<file path="src/rtl/led_arb_pkg.sv">
// led_arb_pkg: shared encodings for the LED port arbiter.
//   arb_state_e  - arbiter FSM states
//   owner_e      - OWNER output codes
//   last_owner_e - side that most recently held a normal grant (tie-break)
package led_arb_pkg;

  typedef enum logic [1:0] {
    IDLE  = 2'd0,
    GNT_S = 2'd1,
    GNT_I = 2'd2,
    FORCE = 2'd3
  } arb_state_e;

  typedef enum logic [1:0] {
    OWN_NONE = 2'b00,
    OWN_SPI  = 2'b01,
    OWN_I2C  = 2'b10,
    OWN_OVR  = 2'b11
  } owner_e;

  typedef enum logic {
    LAST_SPI = 1'b0,
    LAST_I2C = 1'b1
  } last_owner_e;

endpackage

</file>
<file path="src/rtl/led_port_arbiter_if.sv">
// led_port_arbiter_if: requester-side bus of the LED port arbiter.
//   SPI_REQ/SPI_DATA  - SPI request and LED pattern (requester -> arbiter)
//   I2C_REQ/I2C_DATA  - I2C request and LED pattern (requester -> arbiter)
//   OVR_BTN           - raw override push-button (requester -> arbiter)
//   GNT_SPI/GNT_I2C   - ownership grants (arbiter -> requester)
//   LED               - registered LED drive (arbiter -> board)
//   OWNER             - current owner code (arbiter -> requester)
// modport master: requester/board side; modport slave: the arbiter.
interface led_port_arbiter_if;
  logic       SPI_REQ;
  logic [7:0] SPI_DATA;
  logic       I2C_REQ;
  logic [7:0] I2C_DATA;
  logic       OVR_BTN;
  logic       GNT_SPI;
  logic       GNT_I2C;
  logic [7:0] LED;
  logic [1:0] OWNER;

  modport master (
    output SPI_REQ, SPI_DATA, I2C_REQ, I2C_DATA, OVR_BTN,
    input  GNT_SPI, GNT_I2C, LED, OWNER
  );

  modport slave (
    input  SPI_REQ, SPI_DATA, I2C_REQ, I2C_DATA, OVR_BTN,
    output GNT_SPI, GNT_I2C, LED, OWNER
  );
endinterface

</file>
<file path="src/rtl/led_port_arbiter_btn_debounce.sv">
// btn_debounce: 2-flop synchroniser for the override button, followed by an
// optional debouncer when LED_ARB_DEBOUNCE_EN is defined.
//   clk    - PCLK
//   rst_n  - asynchronous active-low reset
//   btn_i  - raw button, asynchronous to clk
//   ovr_o  - synchronised (and optionally debounced) override level
// With LED_ARB_DEBOUNCE_EN, ovr_o changes only after DEBOUNCE_CYCLES
// consecutive synchronised samples that differ from the current ovr_o.
module btn_debounce #(
  parameter int DEBOUNCE_CYCLES = 1024
) (
  input  logic clk,
  input  logic rst_n,
  input  logic btn_i,
  output logic ovr_o
);

  if (DEBOUNCE_CYCLES < 2) begin : g_cfg_check
    $error("btn_debounce: DEBOUNCE_CYCLES must be at least 2");
  end

  logic [1:0] sync_q;

  always_ff @(posedge clk or negedge rst_n) begin
    if (!rst_n) sync_q <= '0;
    else        sync_q <= {sync_q[0], btn_i};
  end

`ifdef LED_ARB_DEBOUNCE_EN
  localparam int CW = $clog2(DEBOUNCE_CYCLES);

  logic [CW-1:0] cnt_q, cnt_d;
  logic          ovr_q, ovr_d;

  // Counter tracks how many consecutive samples disagree with ovr_q; any
  // agreeing sample restarts it.
  always_comb begin
    cnt_d = '0;
    ovr_d = ovr_q;
    if (sync_q[1] != ovr_q) begin
      if (cnt_q == CW'(DEBOUNCE_CYCLES - 1)) ovr_d = sync_q[1];
      else                                   cnt_d = cnt_q + 1'b1;
    end
  end

  always_ff @(posedge clk or negedge rst_n) begin
    if (!rst_n) begin
      cnt_q <= '0;
      ovr_q <= 1'b0;
    end else begin
      cnt_q <= cnt_d;
      ovr_q <= ovr_d;
    end
  end

  assign ovr_o = ovr_q;
`else
  assign ovr_o = sync_q[1];
`endif

endmodule

</file>
<file path="src/rtl/led_port_arbiter.sv">
// led_port_arbiter: shares the 8-bit LED port between the SPI slave and the
// I2C port-expander with round-robin fairness and a minimum tenure.
//   PCLK     - clock, all state on rising edge
//   RESET_n  - asynchronous active-low reset
//   bus      - led_port_arbiter_if.slave (requests, patterns, override
//              button in; grants, LED, OWNER out)
// Parameters: HOLD_CYCLES (min tenure / max tenure when contested),
// DEBOUNCE_CYCLES (override debounce, used with LED_ARB_DEBOUNCE_EN).
// Optional feature macro: LED_ARB_DEBOUNCE_EN (see btn_debounce).
import led_arb_pkg::*;

module led_port_arbiter #(
  parameter int HOLD_CYCLES     = 16,
  parameter int DEBOUNCE_CYCLES = 1024
) (
  input  logic                PCLK,
  input  logic                RESET_n,
  led_port_arbiter_if.slave   bus
);

  localparam int HW = (HOLD_CYCLES > 1) ? $clog2(HOLD_CYCLES) : 1;
  localparam logic [HW-1:0] HOLD_MAX = HW'(HOLD_CYCLES - 1);

  logic [1:0]  spi_sync_q, i2c_sync_q;
  logic        sreq_s, sreq_i, ovr;

  arb_state_e  state_q, state_d;
  last_owner_e last_q, last_d;
  logic [HW-1:0] hold_cnt_q, hold_cnt_d;
  logic [7:0]  led_q, led_d;
  logic        hold_expired;

  always_ff @(posedge PCLK or negedge RESET_n) begin
    if (!RESET_n) begin
      spi_sync_q <= '0;
      i2c_sync_q <= '0;
    end else begin
      spi_sync_q <= {spi_sync_q[0], bus.SPI_REQ};
      i2c_sync_q <= {i2c_sync_q[0], bus.I2C_REQ};
    end
  end

  assign sreq_s = spi_sync_q[1];
  assign sreq_i = i2c_sync_q[1];

  btn_debounce #(
    .DEBOUNCE_CYCLES(DEBOUNCE_CYCLES)
  ) u_btn_debounce (
    .clk   (PCLK),
    .rst_n (RESET_n),
    .btn_i (bus.OVR_BTN),
    .ovr_o (ovr)
  );

  // State register (also holds tenure counter, tie-break memory and LED).
  always_ff @(posedge PCLK or negedge RESET_n) begin
    if (!RESET_n) begin
      state_q    <= IDLE;
      last_q     <= LAST_I2C;
      hold_cnt_q <= '0;
      led_q      <= '0;
    end else begin
      state_q    <= state_d;
      last_q     <= last_d;
      hold_cnt_q <= hold_cnt_d;
      led_q      <= led_d;
    end
  end

  assign hold_expired = (hold_cnt_q == '0);

  // Next-state logic.
  always_comb begin
    state_d    = state_q;
    last_d     = last_q;
    led_d      = led_q;
    hold_cnt_d = hold_expired ? hold_cnt_q : hold_cnt_q - 1'b1;

    case (state_q)
      IDLE: begin
        if (ovr)                                        state_d = FORCE;
        else if (sreq_s && (!sreq_i || last_q == LAST_I2C)) state_d = GNT_S;
        else if (sreq_i)                                state_d = GNT_I;
      end
      GNT_S: begin
        if (ovr)                           state_d = FORCE;
        else if (hold_expired && sreq_i)   state_d = GNT_I;
        else if (hold_expired && !sreq_s)  state_d = IDLE;
      end
      GNT_I: begin
        if (ovr)                           state_d = FORCE;
        else if (hold_expired && sreq_s)   state_d = GNT_S;
        else if (hold_expired && !sreq_i)  state_d = IDLE;
      end
      FORCE: begin
        if (!ovr) state_d = IDLE;
      end
      default: state_d = IDLE;
    endcase

    // Entering a normal grant (from IDLE or a direct handover) starts a
    // fresh tenure; FORCE leaves last_q alone.
    if (state_d != state_q) begin
      if (state_d == GNT_S) begin
        hold_cnt_d = HOLD_MAX;
        last_d     = LAST_SPI;
      end else if (state_d == GNT_I) begin
        hold_cnt_d = HOLD_MAX;
        last_d     = LAST_I2C;
      end
    end

    // Loading from the next state puts DATA on LED on the granting edge.
    case (state_d)
      GNT_S:        led_d = bus.SPI_DATA;
      GNT_I, FORCE: led_d = bus.I2C_DATA;
      default:      led_d = led_q;
    endcase
  end

  // Output logic.
  always_comb begin
    bus.GNT_SPI = 1'b0;
    bus.GNT_I2C = 1'b0;
    bus.OWNER   = OWN_NONE;
    case (state_q)
      GNT_S: begin
        bus.GNT_SPI = 1'b1;
        bus.OWNER   = OWN_SPI;
      end
      GNT_I: begin
        bus.GNT_I2C = 1'b1;
        bus.OWNER   = OWN_I2C;
      end
      FORCE: begin
        bus.GNT_I2C = 1'b1;
        bus.OWNER   = OWN_OVR;
      end
      default: ;
    endcase
  end

  assign bus.LED = led_q;

endmodule

</file>
<file path="src/flat_wrapper.sv">
// flat-port wrapper written by rule: the top's interface ports become plain ports
module led_port_arbiter_flat 
#(
  parameter int HOLD_CYCLES     = 16,
  parameter int DEBOUNCE_CYCLES = 1024
)
  (PCLK, RESET_n, bus_SPI_REQ, bus_SPI_DATA, bus_I2C_REQ, bus_I2C_DATA, bus_OVR_BTN, bus_GNT_SPI, bus_GNT_I2C, bus_LED, bus_OWNER);
  led_port_arbiter_if bus_i ();
  input  logic PCLK;
  input  logic RESET_n;
  input wire logic [$bits(bus_i.SPI_REQ)-1:0] bus_SPI_REQ;
  input wire logic [$bits(bus_i.SPI_DATA)-1:0] bus_SPI_DATA;
  input wire logic [$bits(bus_i.I2C_REQ)-1:0] bus_I2C_REQ;
  input wire logic [$bits(bus_i.I2C_DATA)-1:0] bus_I2C_DATA;
  input wire logic [$bits(bus_i.OVR_BTN)-1:0] bus_OVR_BTN;
  output wire logic [$bits(bus_i.GNT_SPI)-1:0] bus_GNT_SPI;
  output wire logic [$bits(bus_i.GNT_I2C)-1:0] bus_GNT_I2C;
  output wire logic [$bits(bus_i.LED)-1:0] bus_LED;
  output wire logic [$bits(bus_i.OWNER)-1:0] bus_OWNER;
  assign bus_i.SPI_REQ = bus_SPI_REQ;
  assign bus_i.SPI_DATA = bus_SPI_DATA;
  assign bus_i.I2C_REQ = bus_I2C_REQ;
  assign bus_i.I2C_DATA = bus_I2C_DATA;
  assign bus_i.OVR_BTN = bus_OVR_BTN;
  assign bus_GNT_SPI = bus_i.GNT_SPI;
  assign bus_GNT_I2C = bus_i.GNT_I2C;
  assign bus_LED = bus_i.LED;
  assign bus_OWNER = bus_i.OWNER;
  led_port_arbiter #(.HOLD_CYCLES(HOLD_CYCLES), .DEBOUNCE_CYCLES(DEBOUNCE_CYCLES)) u_core (.PCLK(PCLK), .RESET_n(RESET_n), .bus(bus_i));
endmodule
</file>
<file path="config.mk">
export PLATFORM = ihp-sg13g2
export DESIGN_NAME = led_port_arbiter_flat
export DESIGN_NICKNAME = d
export VERILOG_FILES = /design/src/rtl/led_arb_pkg.sv /design/src/rtl/led_port_arbiter_if.sv /design/src/rtl/led_port_arbiter_btn_debounce.sv /design/src/rtl/led_port_arbiter.sv /design/src/flat_wrapper.sv
export SDC_FILE = /design/constraint.sdc
export NUM_CORES = 1
export LEC_CHECK = 0
export BUFFER_PORTS_ARGS = -buffer_cell sg13g2_buf_1
export CORE_AREA = 22 22 85 88
export CTS_CLUSTER_DIAMETER = 30
export DETAILED_ROUTE_END_ITERATION = 8
export DIE_AREA = 0 0 107 110
export GPL_TIMING_DRIVEN = 0
export HOLD_SLACK_MARGIN = 0.06
export PLACE_DENSITY_LB_ADDON = 0.12
export SETUP_SLACK_MARGIN = 0.4
export SYNTH_ARGS = -nofsm -noshare
export SYNTH_HDL_FRONTEND = slang
export SYNTH_SLANG_ARGS = --single-unit
</file>
<file path="constraint.sdc">
create_clock -name PCLK -period 1.3 [get_ports PCLK]
set_input_delay 0.065 -clock PCLK [delete_from_list [all_inputs] [get_ports PCLK]]
set_output_delay 0.065 -clock PCLK [all_outputs]
set_load 0.005 [all_outputs]
</file>
; After elaboration in Yosys (flattened, before gate mapping)
; Cells that the tools add are included.
; W data, S select, Z words.
[totals]
output_inout_bits = 12
wordCells = 51
in_bits = 21
register_bits = 21
[classes]
n_reduce_logical = 15
n_addsub = 1
mux = 21
n_eq_ne = 7
[op_table]
columns = op, count
row1 = $mux W2, 10
row2 = $mux W4, 4
row3 = $pmux W8 S2, 1
row4 = $eq A2 B2 Y1 const B, 4
row5 = $pmux W2 S4, 1
row6 = $pmux W2 S3, 1
row7 = $logic_and A1 B1 Y1, 5
row8 = $eq A2 B1 Y1 const B, 2
row9 = $logic_not A4 Y1, 1
row10 = $mux W1, 4
row11 = $reduce_bool A2 Y1, 2
row12 = $reduce_or A2 Y1, 2
row13 = $sub A4 B1 Y4 const B, 1
row14 = $logic_not A1 Y1, 2
row15 = $logic_not A2 Y1, 1
row16 = $ne A2 B2 Y1, 1
row17 = $reduce_and A2 Y1, 1
row18 = $logic_or A1 B1 Y1, 1

; Longest topological paths before layout
; Gate-level depths: netlist of the first run.
[logic_depth]
ltp_word = 10
mapped_depth = 6
mapped_depth_nobuf = 5

; Modules after synthesis
; Synthesis of the first run repeated with hierarchy kept, for this count alone.
[unflattened]
cells_unflattened = 84
area_unflattened_um2 = 1776.3
[by_module_without_submodules]
columns = module, n_inst, seq_area_each_um2, cells_each, area_each_um2
row1 = led_port_arbiter, 1, 930.8, 82, 1678.3
row2 = btn_debounce, 1, 98.0, 2, 98.0

; Least setup slack after synthesis of the first run
; Ideal clock, no wire load.
[synth_timing]
path_kind = register to register
from = register u_core.hold_cnt_q[0]
to = register u_core.led_q[0] (netlist: u_core.bus.LED[0])
setup_time_ns = 0.122
setup_slack_ns = 0.115
required_time_ns = 1.178
path_stages_with_launch = 6
arrival_time_ns = 1.064
path_cell_list = dfrbpq_1 -> or4_2 -> nand2_2 -> a21oi_2 -> nor3_2 -> mux2_1
[synth_between]
elab_chain_len = 9
word_cells_on_any_way = 18
cone_classes = eq/ne: 3 / mux: 8 / reduce/logical: 7
[synth_lines]
columns = element, line_no
row1 = start: declaration, led_port_arbiter.sv:29  ; logic [HW-1:0] hold_cnt_q, hold_cnt_d;
row2 = start signal: assignment, led_port_arbiter.sv:65  ; hold_cnt_q <= hold_cnt_d;
row3 = $logic_not A4 Y1 (*), led_port_arbiter.sv:70  ; assign hold_expired = (hold_cnt_q == '0);
row4 = $logic_and A1 B1 Y1 (on tied branches), "led_port_arbiter.sv:93, led_port_arbiter.sv:88"
row5 = $mux W2 (on tied branches), "led_port_arbiter.sv:93, led_port_arbiter.sv:88"
row6 = $mux W2 (on tied branches), "led_port_arbiter.sv:92, led_port_arbiter.sv:87"
row7 = $mux W2 (on tied branches), "led_port_arbiter.sv:91, led_port_arbiter.sv:86"
row8 = $pmux W2 S4 (*), led_port_arbiter.sv:79  ; case (state_q)
row9 = $eq A2 B2 Y1, led_port_arbiter.sv:114  ; case (state_d)
row10 = $reduce_or A2 Y1, led_port_arbiter.sv:114
row11 = $pmux W8 S2 or $reduce_bool A2 Y1 (tied branches), n/a
row12 = end signal: assignment, led_port_arbiter.sv:66  ; led_q <= led_d;
row13 = end: declaration, led_port_arbiter.sv:30  ; logic [7:0] led_q, led_d;
; Every way passes the cells marked *; elsewhere a longest branch is shown, timed or not.
; A chain may end at the register's enable or synchronous reset.

; Final worst setup path of the first run
[layout_timing]
from = register u_core.hold_cnt_q[2]
to = register u_core.led_q[2] (netlist: u_core.bus.LED[2])
[layout_between]
elab_chain_len = 9
word_cells_on_any_way = 18
cone_classes = eq/ne: 3 / mux: 8 / reduce/logical: 7
[layout_lines]
columns = element, line_no
row1 = $logic_not A4 Y1 (*), led_port_arbiter.sv:70
row2 = $logic_and A1 B1 Y1 (on tied branches), "led_port_arbiter.sv:93, led_port_arbiter.sv:88"
row3 = $mux W2 (on tied branches), "led_port_arbiter.sv:93, led_port_arbiter.sv:88"
row4 = $mux W2 (on tied branches), "led_port_arbiter.sv:92, led_port_arbiter.sv:87"
row5 = $mux W2 (on tied branches), "led_port_arbiter.sv:91, led_port_arbiter.sv:86"
row6 = $pmux W2 S4 (*), led_port_arbiter.sv:79
row7 = named net u_core.state_d[0], led_port_arbiter.sv:27  ; arb_state_e state_q, state_d;
row8 = $eq A2 B2 Y1, led_port_arbiter.sv:114
row9 = $reduce_or A2 Y1, led_port_arbiter.sv:114
row10 = $pmux W8 S2 or $reduce_bool A2 Y1 (tied branches), n/a
; The timed path passes the listed nets; every way through them passes the cells marked *.

==> impl_metrics.tcl, run 1 <==
set metrics [dict create \
    drtAntennaViolNets 0 \
    yosysTopAreaCell "dfrbpq_1" \
    cts_buffers 5 \
    ir_drop_uv 9340 \
    cp.required_ps 1390 \
    start_kind "register" \
    rsz0062_at_grt "true" \
    area_growth_pct 43.8 \
    drtIter0Drc 62 \
    yosys-top-cells-area "dfrbpq_1, mux2_1, o21ai_1, nor2b_1, a21oi_1" \
    stdcell_area_sq_mm 0.00249 \
    grtUsageTotal_pct 4.74 \
    clk_pin_slew_ps 60 \
    cp.arrival_ps 1270 \
    criticalPathCategory "reg -> reg" \
    avgSynthCellArea_sq_um 21.4 \
    slew_headroom_pct 91.0 \
    place_area_sq_mm 0.00202 \
    report.final.hold_viol_count 0 \
    taps 0 \
    cellPowerDensity_mw_per_mm2 836 \
    period_needed_ps 1180 \
    insertion_delay_ps 200 \
    critical_path.top_delay_family "simple AND/OR/NAND/NOR gates" \
    synth_fp_nets 102 \
    critPathMaxFanout 8 \
    maxCapViolCount 0 \
    drt-total-wl_um 3720 \
    yosysWarnings 1 \
    io_buffers 32 \
    crit_slowest_cell "or4_2" \
    antenna_cells 0 \
    ios 33 \
    fillers 212 \
    drive_gt1_share_pct 16.8 \
    die_y_um 110 \
    yosysTopAreaCellShare_pct 59.3 \
    report.final.setup_viol 0 \
    via_per_inst 5.07 \
    fin_skew_ps 4.38 \
    clk_path_buf_depth 2 \
    status "completed" \
    min_period_over_period_pct 90.4 \
    initial_core_util_pct 42.9 \
    root_buffer "buf_2" \
    syn-instance-count 81 \
    crit_path_end_kind "register" \
    grt_max_degree 9 \
    num_rows 17 \
    wl_per_cell_um 23.1 \
    ys_seq_elements 21 \
    clock.fmax_mhz 851 \
    via_count 817 \
    yosysSeqAreaShare_pct 59.3 \
    netlist_area_sq_mm 0.00173 \
    grt_pass1_wl_um 5750 \
    drtPass1Iterations 4 \
    overflow 0 \
    path_cells "or4_2 -> a21oi_2 -> o21ai_1 -> buf_2 -> buf_8 -> mux2_1 -> mux2_1" \
    utilization_pct 61.7 \
    place_congestion 0.552 \
    slowest_delay_ps 290 \
    drc 0 \
    crit_top_cell "mux2_1" \
    antenna_found_initial 0 \
    core_area_sq_mm 0.00404 \
    drv_fanout 0 \
    place_hpwl_um 2700 \
    synth_cell_types 22 \
    cts_max_level 2 \
    critPathBufInv 2 \
    whs_ps 138 \
    fp.dieArea_sq_mm 0.0118 \
    leakage_uw 0.113 \
    die_x_um 107 \
    final_nets 181 \
    worst_pin_slew_ps 226 \
    cts.sinks 21 \
    grt_pass1_vias 888 \
    hp-class "in -> reg" \
    report.final.slew_viol_count 0 \
    cts_tree "built" \
]
[cell usage after synthesis, drive strengths merged]
cell / n
dfrbpq: 21
mux2: 16
o21ai: 9
a21oi: 5
nor2b: 5
inv: 4
nand2: 4
nor2: 4
buf: 2
nand2b: 2
nor3: 2
a22oi: 1
nand3: 1
nand3b: 1
nor4: 1
or2: 1
or4: 1
xor2: 1
[stage by stage]
step           power, uW  instances  setup TNS (ps)  setup slack (ps)
2_1_floorplan       1500         81               0               157
3_3_place_gp        1630        113               0              11.1
3_5_place_dp        1670        119            -728              -114
4_1_cts             2040        155               0               128
5_1_grt             2190        161               0              41.9
6_report            2090        161               0               124
[routing by layer]
metal / vias up / track usage (%) / wire length [um]
Metal5: - / 0 / 0
Metal4: 0 / 0 / 17
Metal3: 6 / 6.56 / 1460
Metal2: 355 / 13.2 / 2240
Metal1: 456 / - / -
[cell families after synthesis]
family	count (synthesis)	share of synthesized area, %
AOI/OAI and AO/OA	15	8.26
xor gates and xnor gates	1	0.837
buffers and inverters	6	2.20
DFF	21	59.3
muxes	16	16.7
and+or+nand+nor	22	12.7
[area by class of cell]
cell class,instances,area [sq um],share of cell area (%)
plain buffers,2,16.3,0.655
flip-flops and latches,21,1040,41.7
inverters,4,27.2,1.09
repair buffers,72,668,26.8
clock inverters,3,16.3,0.655
clock buffers,5,45.4,1.82
multi-input cells,54,682,27.3
[final timing paths]
check,from,slack (ps),endpoint,depth (start not counted)
max in group asynchronous,RESET_n,770,u_core.bus.LED[7]$_DFFE_PN0P_,3
hold / removal,bus_SPI_DATA[7],140,u_core.bus.LED[7]$_DFFE_PN0P_,3
hold reg to reg,u_core.i2c_sync_q[0]$_DFF_PN0_,200,u_core.i2c_sync_q[1]$_DFF_PN0_,0
setup reg to reg,u_core.hold_cnt_q[2]$_DFF_PN0_,120,u_core.bus.LED[2]$_DFFE_PN0P_,7
min in group asynchronous,RESET_n,240,u_core.hold_cnt_q[3]$_DFF_PN0_,2
setup / recovery,u_core.hold_cnt_q[2]$_DFF_PN0_,120,u_core.bus.LED[2]$_DFFE_PN0P_,7
[cell usage in the layout, fill, tap and decap left out]
cell type,instances
a21oi_1,2
dlygate4sd3_1,11
nand2_1,3
nand3_1,1
nand3b_1,1
a21oi_2,3
xor2_1,1
nor3_2,1
mux2_1,16
dfrbpq_1,15
nor4_2,1
nor2b_2,1
nand2b_1,2
nor3_1,1
buf_8,2
buf_2,9
dfrbpq_2,6
buf_1,56
inv_4,1
a22oi_1,1
or2_1,1
or4_2,1
nor2b_1,4
buf_4,1
inv_1,6
o21ai_1,9
nor2_1,4
nand2_2,1
[worst register-to-register path: stages (launching register included)]
cell	delay (ps)
dfrbpq_2	200
or4_2	290
a21oi_2	80
o21ai_1	80
buf_2	90
buf_8	90
mux2_1	130
mux2_1	110
[where the power goes]
part	total (uW)	internal, uW	switching (uW)
clock network	223	83.7	140
registers	1180	1090	89.4
logic	680	398	282
total	2090	1580	511
[repair_timing]
action | 4_1_cts | 5_1_grt
setup endpoints to repair | 14 | 15
pin swaps | 4 | 3
endpoints found under the hold margin | 11 | 0
cloned | 0 | 0
resized for setup | 13 | 6
hold buffers | 11 | 0
setup buffers | 17 | 6
[sequential cells by signal (all words and copies together) (netlist names)]
signal,flops
u_core.last_q,1
u_core.u_btn_debounce.sync_q,2
u_core.i2c_sync_q,2
u_core.hold_cnt_q,4
u_core.bus.LED,8
u_core.state_q,2
u_core.spi_sync_q,2
No activity file was read; power rests on OpenSTA's default activity.
==> run 2: changes to the inputs <==
--- a/config.mk
+++ b/config.mk
@@ -10,9 +10,9 @@
 export CTS_CLUSTER_DIAMETER = 30
 export DETAILED_ROUTE_END_ITERATION = 8
 export DIE_AREA = 0 0 107 110
-export GPL_TIMING_DRIVEN = 0
+export GPL_TIMING_DRIVEN = 1
 export HOLD_SLACK_MARGIN = 0.06
-export PLACE_DENSITY_LB_ADDON = 0.12
+export PLACE_DENSITY_LB_ADDON = 0.2
 export SETUP_SLACK_MARGIN = 0.4
 export SYNTH_ARGS = -nofsm -noshare
 export SYNTH_HDL_FRONTEND = slang
==> run 2 against run 1 <==
Global-route usage decreased by 0.23 points. Utilization down 3.8 points. Clock power is essentially flat. Worst hold slack got worse by 66 ps. Critical path depth is 1 lower. Largest cell class unchanged.
==> impl_metrics.tcl, run 2 (synthesized netlist as in run 1, its figures left out) <==
set metrics [dict create \
    final_cell_mix "buf_1, mux2_1, dfrbpq_1" \
    cp.required_ps 1380 \
    fin_skew_ps 5.74 \
    num_rows 17 \
    stdcell_area_sq_mm 0.00234 \
    start_kind "register" \
    cts_buffers 5 \
    grtUsageTotal_pct 4.51 \
    layout_commonest_cell "buf_1" \
    grt_pass1_wl_um 5510 \
    place_hpwl_um 2740 \
    drv_fanout 0 \
    cellPowerDensity_mw_per_mm2 843 \
    slew_headroom_pct 90.9 \
    worst_pin_slew_ps 227 \
    largest_reg_flops 8 \
    place_area_sq_mm 0.00202 \
    criticalPathCategory "reg -> reg" \
    via_count 792 \
    tns_ps 0 \
    final_nets 165 \
    clk_path_buf_depth 2 \
    core_area_sq_mm 0.00404 \
    cp.arrival_ps 1240 \
    drtIter0Drc 48 \
    ir_drop_uv 4230 \
    die_y_um 110 \
    fp.dieArea_sq_mm 0.0118 \
    place_congestion 0.551 \
    crit_path_end_kind "register" \
    wl_per_cell_um 24.8 \
    clk_pin_slew_ps 60 \
    cts_max_level 2 \
    antenna_found_initial 0 \
    clock.fmax_mhz 865 \
    multiInputGateArea_sq_um 680 \
    report.final.hold_viol_count 0 \
    ios 33 \
    maxCapViolCount 0 \
    overflow 0 \
    report.final.setup_viol 0 \
    cts_tree "built" \
    report.final.slew_viol_count 0 \
    pre_cts_slack_ps 80.2 \
    initial_core_util_pct 42.9 \
    insertion_delay_ps 200 \
    drive_gt1_share_pct 17.9 \
    utilization_pct 58.0 \
    drtAntennaViolNets 0 \
    grt_max_degree 9 \
    via_per_inst 5.46 \
    drtPass1Iterations 4 \
    taps 0 \
    die_x_um 107 \
    rsz0062_at_grt "true" \
    grt_pass1_vias 826 \
    critPathMaxFanout 4 \
    antenna_cells 0 \
    io_buffers 32 \
    status "completed" \
    fillers 214 \
    root_buffer "buf_2" \
    cts.sinks 21 \
    area_growth_pct 35.0 \
    min_period_over_period_pct 89.0 \
    period_needed_ps 1160 \
    whs_ps 72.7 \
    leakage_uw 0.122 \
    setup_slack_ps 143 \
    regArea_sq_mm 0.00104 \
    hp-class "in -> reg" \
    drt-total-wl_um 3600 \
    drc 0 \
]
## run 2: timing repair
item	CTS	global route
pin swaps	2	1
hold buffers	10	0
hold endpoints to repair	10	0
endpoints found under the setup margin	14	14
gates resized for setup	11	3
setup buffers	4	3
## run 2: metrics by stage
step	cells	total power, uW
2_1_floorplan	81	1500
3_3_place_gp	118	1650
3_5_place_dp	120	1670
5_1_grt	145	2070
6_report	145	1970
4_1_cts	142	1960
## run 2: routing by layer
metal / up-vias / GRT usage (%) / wire (um)
Metal5: - / 0 / 0
Metal4: 0 / 0 / 69
Metal3: 15 / 6.43 / 1480
Metal1: 423 / - / -
Metal2: 354 / 12.3 / 2050
## run 2: layout make-up
cell class                 count  share of cell area [%]
sequential                    21                    44.5
multi-input combinational     54                    29.0
timing repair buffer          58                    22.9
clock buffer                   5                    1.94
inverter                       4                   0.930
clock inverter                 3                   0.697
## run 2: power breakdown
group          switching (uW)  internal [uW]
clock network             139           83.8
logic                     235            322
registers                 100           1090
## run 2: final timing paths
check | startpoint | to | slack, ps | cells after the start
setup / recovery | u_core.hold_cnt_q[3]$_DFF_PN0_ | u_core.bus.LED[6]$_DFFE_PN0P_ | 140 | 6
hold / removal | bus_I2C_DATA[6] | u_core.bus.LED[6]$_DFFE_PN0P_ | 70 | 2
setup reg to reg | u_core.hold_cnt_q[3]$_DFF_PN0_ | u_core.bus.LED[6]$_DFFE_PN0P_ | 140 | 6
hold reg to reg | u_core.u_btn_debounce.sync_q[0]$_DFF_PN0_ | u_core.u_btn_debounce.sync_q[1]$_DFF_PN0_ | 200 | 0
max in group asynchronous | RESET_n | u_core.u_btn_debounce.sync_q[0]$_DFF_PN0_ | 480 | 4
min in group asynchronous | RESET_n | u_core.hold_cnt_q[0]$_DFF_PN0_ | 200 | 1
## run 2: critical path: stages (launching register included)
cell and delay, ps:
dfrbpq_2 210, or4_2 290, nand2_2 60, a21oi_2 60, nor3_2 120, buf_2 140
mux2_1 170
==> run 3: changes to the inputs <==
--- a/config.mk
+++ b/config.mk
@@ -6,10 +6,10 @@
 export NUM_CORES = 1
 export LEC_CHECK = 0
 export BUFFER_PORTS_ARGS = -buffer_cell sg13g2_buf_1
-export CORE_AREA = 22 22 85 88
+export CORE_MARGIN = 22
+export CORE_UTILIZATION = 35
 export CTS_CLUSTER_DIAMETER = 30
 export DETAILED_ROUTE_END_ITERATION = 8
-export DIE_AREA = 0 0 107 110
 export GPL_TIMING_DRIVEN = 1
 export HOLD_SLACK_MARGIN = 0.06
 export PLACE_DENSITY_LB_ADDON = 0.2
==> run 3 against run 2 <==
Setup slack gained 5.5 ps. First-iteration DRC count shrank 10%. Largest power group unchanged. Highest routed layer unchanged. Critical path depth is the same.
==> impl_metrics.tcl, run 3 (synthesized netlist as in run 1, its figures left out) <==
set metrics [dict create \
    fillers 282 \
    fp.dieArea_sq_mm 0.0131 \
    drc 0 \
    stdcell_area_sq_mm 0.00243 \
    antenna_found_initial 0 \
    final_nets 169 \
    cts_buffers 5 \
    worst_pin_slew_ps 235 \
    fin_skew_ps 2.35 \
    path_cells "or4_2 -> nand2_2 -> a21oi_2 -> nor3_2 -> buf_2 -> mux2_1" \
    min_period_over_period_pct 88.6 \
    crit_path_end_kind "register" \
    place_congestion 0.542 \
    cts_tree "built" \
    taps 0 \
    cp.arrival_ps 1230 \
    cts_max_level 2 \
    report.final.setup_viol 0 \
    drtIter0Drc 43 \
    hp-class "in -> reg" \
    maxCapViolCount 0 \
    cp.required_ps 1370 \
    cts.sinks 21 \
    grt_pass1_vias 841 \
    clock.fmax_mhz 869 \
    die_x_um 114 \
    wl_per_cell_um 24.8 \
    grt_max_degree 9 \
    report.final.slew_viol_count 0 \
    drv_fanout 0 \
    start_kind "register" \
    grt_pass1_wl_um 5770 \
    final_cell_mix "buf_1, mux2_1, dfrbpq_1" \
    cellPowerDensity_mw_per_mm2 865 \
    rsz0062_at_grt "true" \
    via_count 800 \
    utilization_pct 51.0 \
    num_rows 18 \
    period_needed_ps 1150 \
    status "completed" \
    initial_core_util_pct 36.4 \
    root_buffer "buf_4" \
    insertion_delay_ps 190 \
    criticalPathCategory "reg -> reg" \
    clk_pin_slew_ps 40 \
    via_per_inst 5.37 \
    drtAntennaViolNets 0 \
    drt-total-wl_um 3700 \
    crit_slowest_cell "or4_2" \
    antenna_cells 0 \
    drtPass1Iterations 4 \
    layout_commonest_cell "buf_1" \
    slew_headroom_pct 90.6 \
    leakage_uw 0.160 \
    largest_reg_flops 8 \
    area_growth_pct 40.1 \
    grtUsageTotal_pct 4.34 \
    place_area_sq_mm 0.00202 \
    tns_ps 0 \
    report.final.hold_viol_count 0 \
    critPathMaxFanout 4 \
    drive_gt1_share_pct 20.1 \
    p_total_uw 2100 \
    ios 33 \
    io_buffers 32 \
    die_y_um 114 \
    place_hpwl_um 2600 \
    ir_drop_uv 4070 \
    overflow 0 \
    clk_path_buf_depth 2 \
    core_area_sq_mm 0.00477 \
    slowest_delay_ps 280 \
]
==> run 3: layout make-up <==
type                            count  area [sq um]  area share, %
Clock buffer                        5          72.6           2.99
Timing Repair Buffer               62           581           23.9
Inverter                            4          23.6          0.971
Clock inverter                      3          16.3          0.672
Sequential cell                    21          1040           42.9
Multi-Input combinational cell     54           695           28.6
==> run 3: path summary, 6_finish.rpt <==
| check | end | from | depth (start not counted) | slack [ps] |
|---|---|---|---|---|
| max | u_core.bus.LED[6]$_DFFE_PN0P_ | u_core.hold_cnt_q[3]$_DFF_PN0_ | 6 | 150 |
| max reg2reg | u_core.bus.LED[6]$_DFFE_PN0P_ | u_core.hold_cnt_q[3]$_DFF_PN0_ | 6 | 150 |
| max in group asynchronous | u_core.bus.LED[5]$_DFFE_PN0P_ | RESET_n | 2 | 830 |
| min | u_core.bus.LED[5]$_DFFE_PN0P_ | bus_SPI_DATA[5] | 3 | 150 |
| min in group asynchronous | u_core.state_q[1]$_DFF_PN0_ | RESET_n | 1 | 170 |
| min reg2reg | u_core.i2c_sync_q[1]$_DFF_PN0_ | u_core.i2c_sync_q[0]$_DFF_PN0_ | 0 | 190 |
==> run 3: power breakdown <==
part | switching [uW] | total [uW] | internal (uW)
Combinational | 251 | 600 | 348
Clock | 146 | 295 | 149
Sequential | 106 | 1210 | 1100
Total | 504 | 2100 | 1600
==> run 3: metal layers <==
metal / GRT usage [%] / wire length, um
Metal3: 6.84 / 1580
Metal5: 0 / 0
Metal2: 11.1 / 2040
Metal4: 0 / 74
==> run 3: timing repair <==
item	in CTS	in global routing
pin swaps	4	4
hold buffers	9	2
setup endpoints to repair	14	15
endpoints found under the hold margin	9	2
setup buffers	6	5
resized for setup	13	5
==> run 3: metrics by stage <==
step                      hold slack [ps]  cells  setup slack, ps
after floorplan                      97.2     81              157
after global placement                150    119              140
after detailed placement              149    119              119
after CTS                            60.3    142              176
after global routing                  135    149              103
final                                 151    149              149
==> run 3: worst max-delay path, delay by kind of cell, from the launching register on <==
family | cells | cell delay (ps)
simple gates | 3 | 470
flops | 1 | 200
mux | 1 | 160
buf+inv | 1 | 140
compound gates | 1 | 60
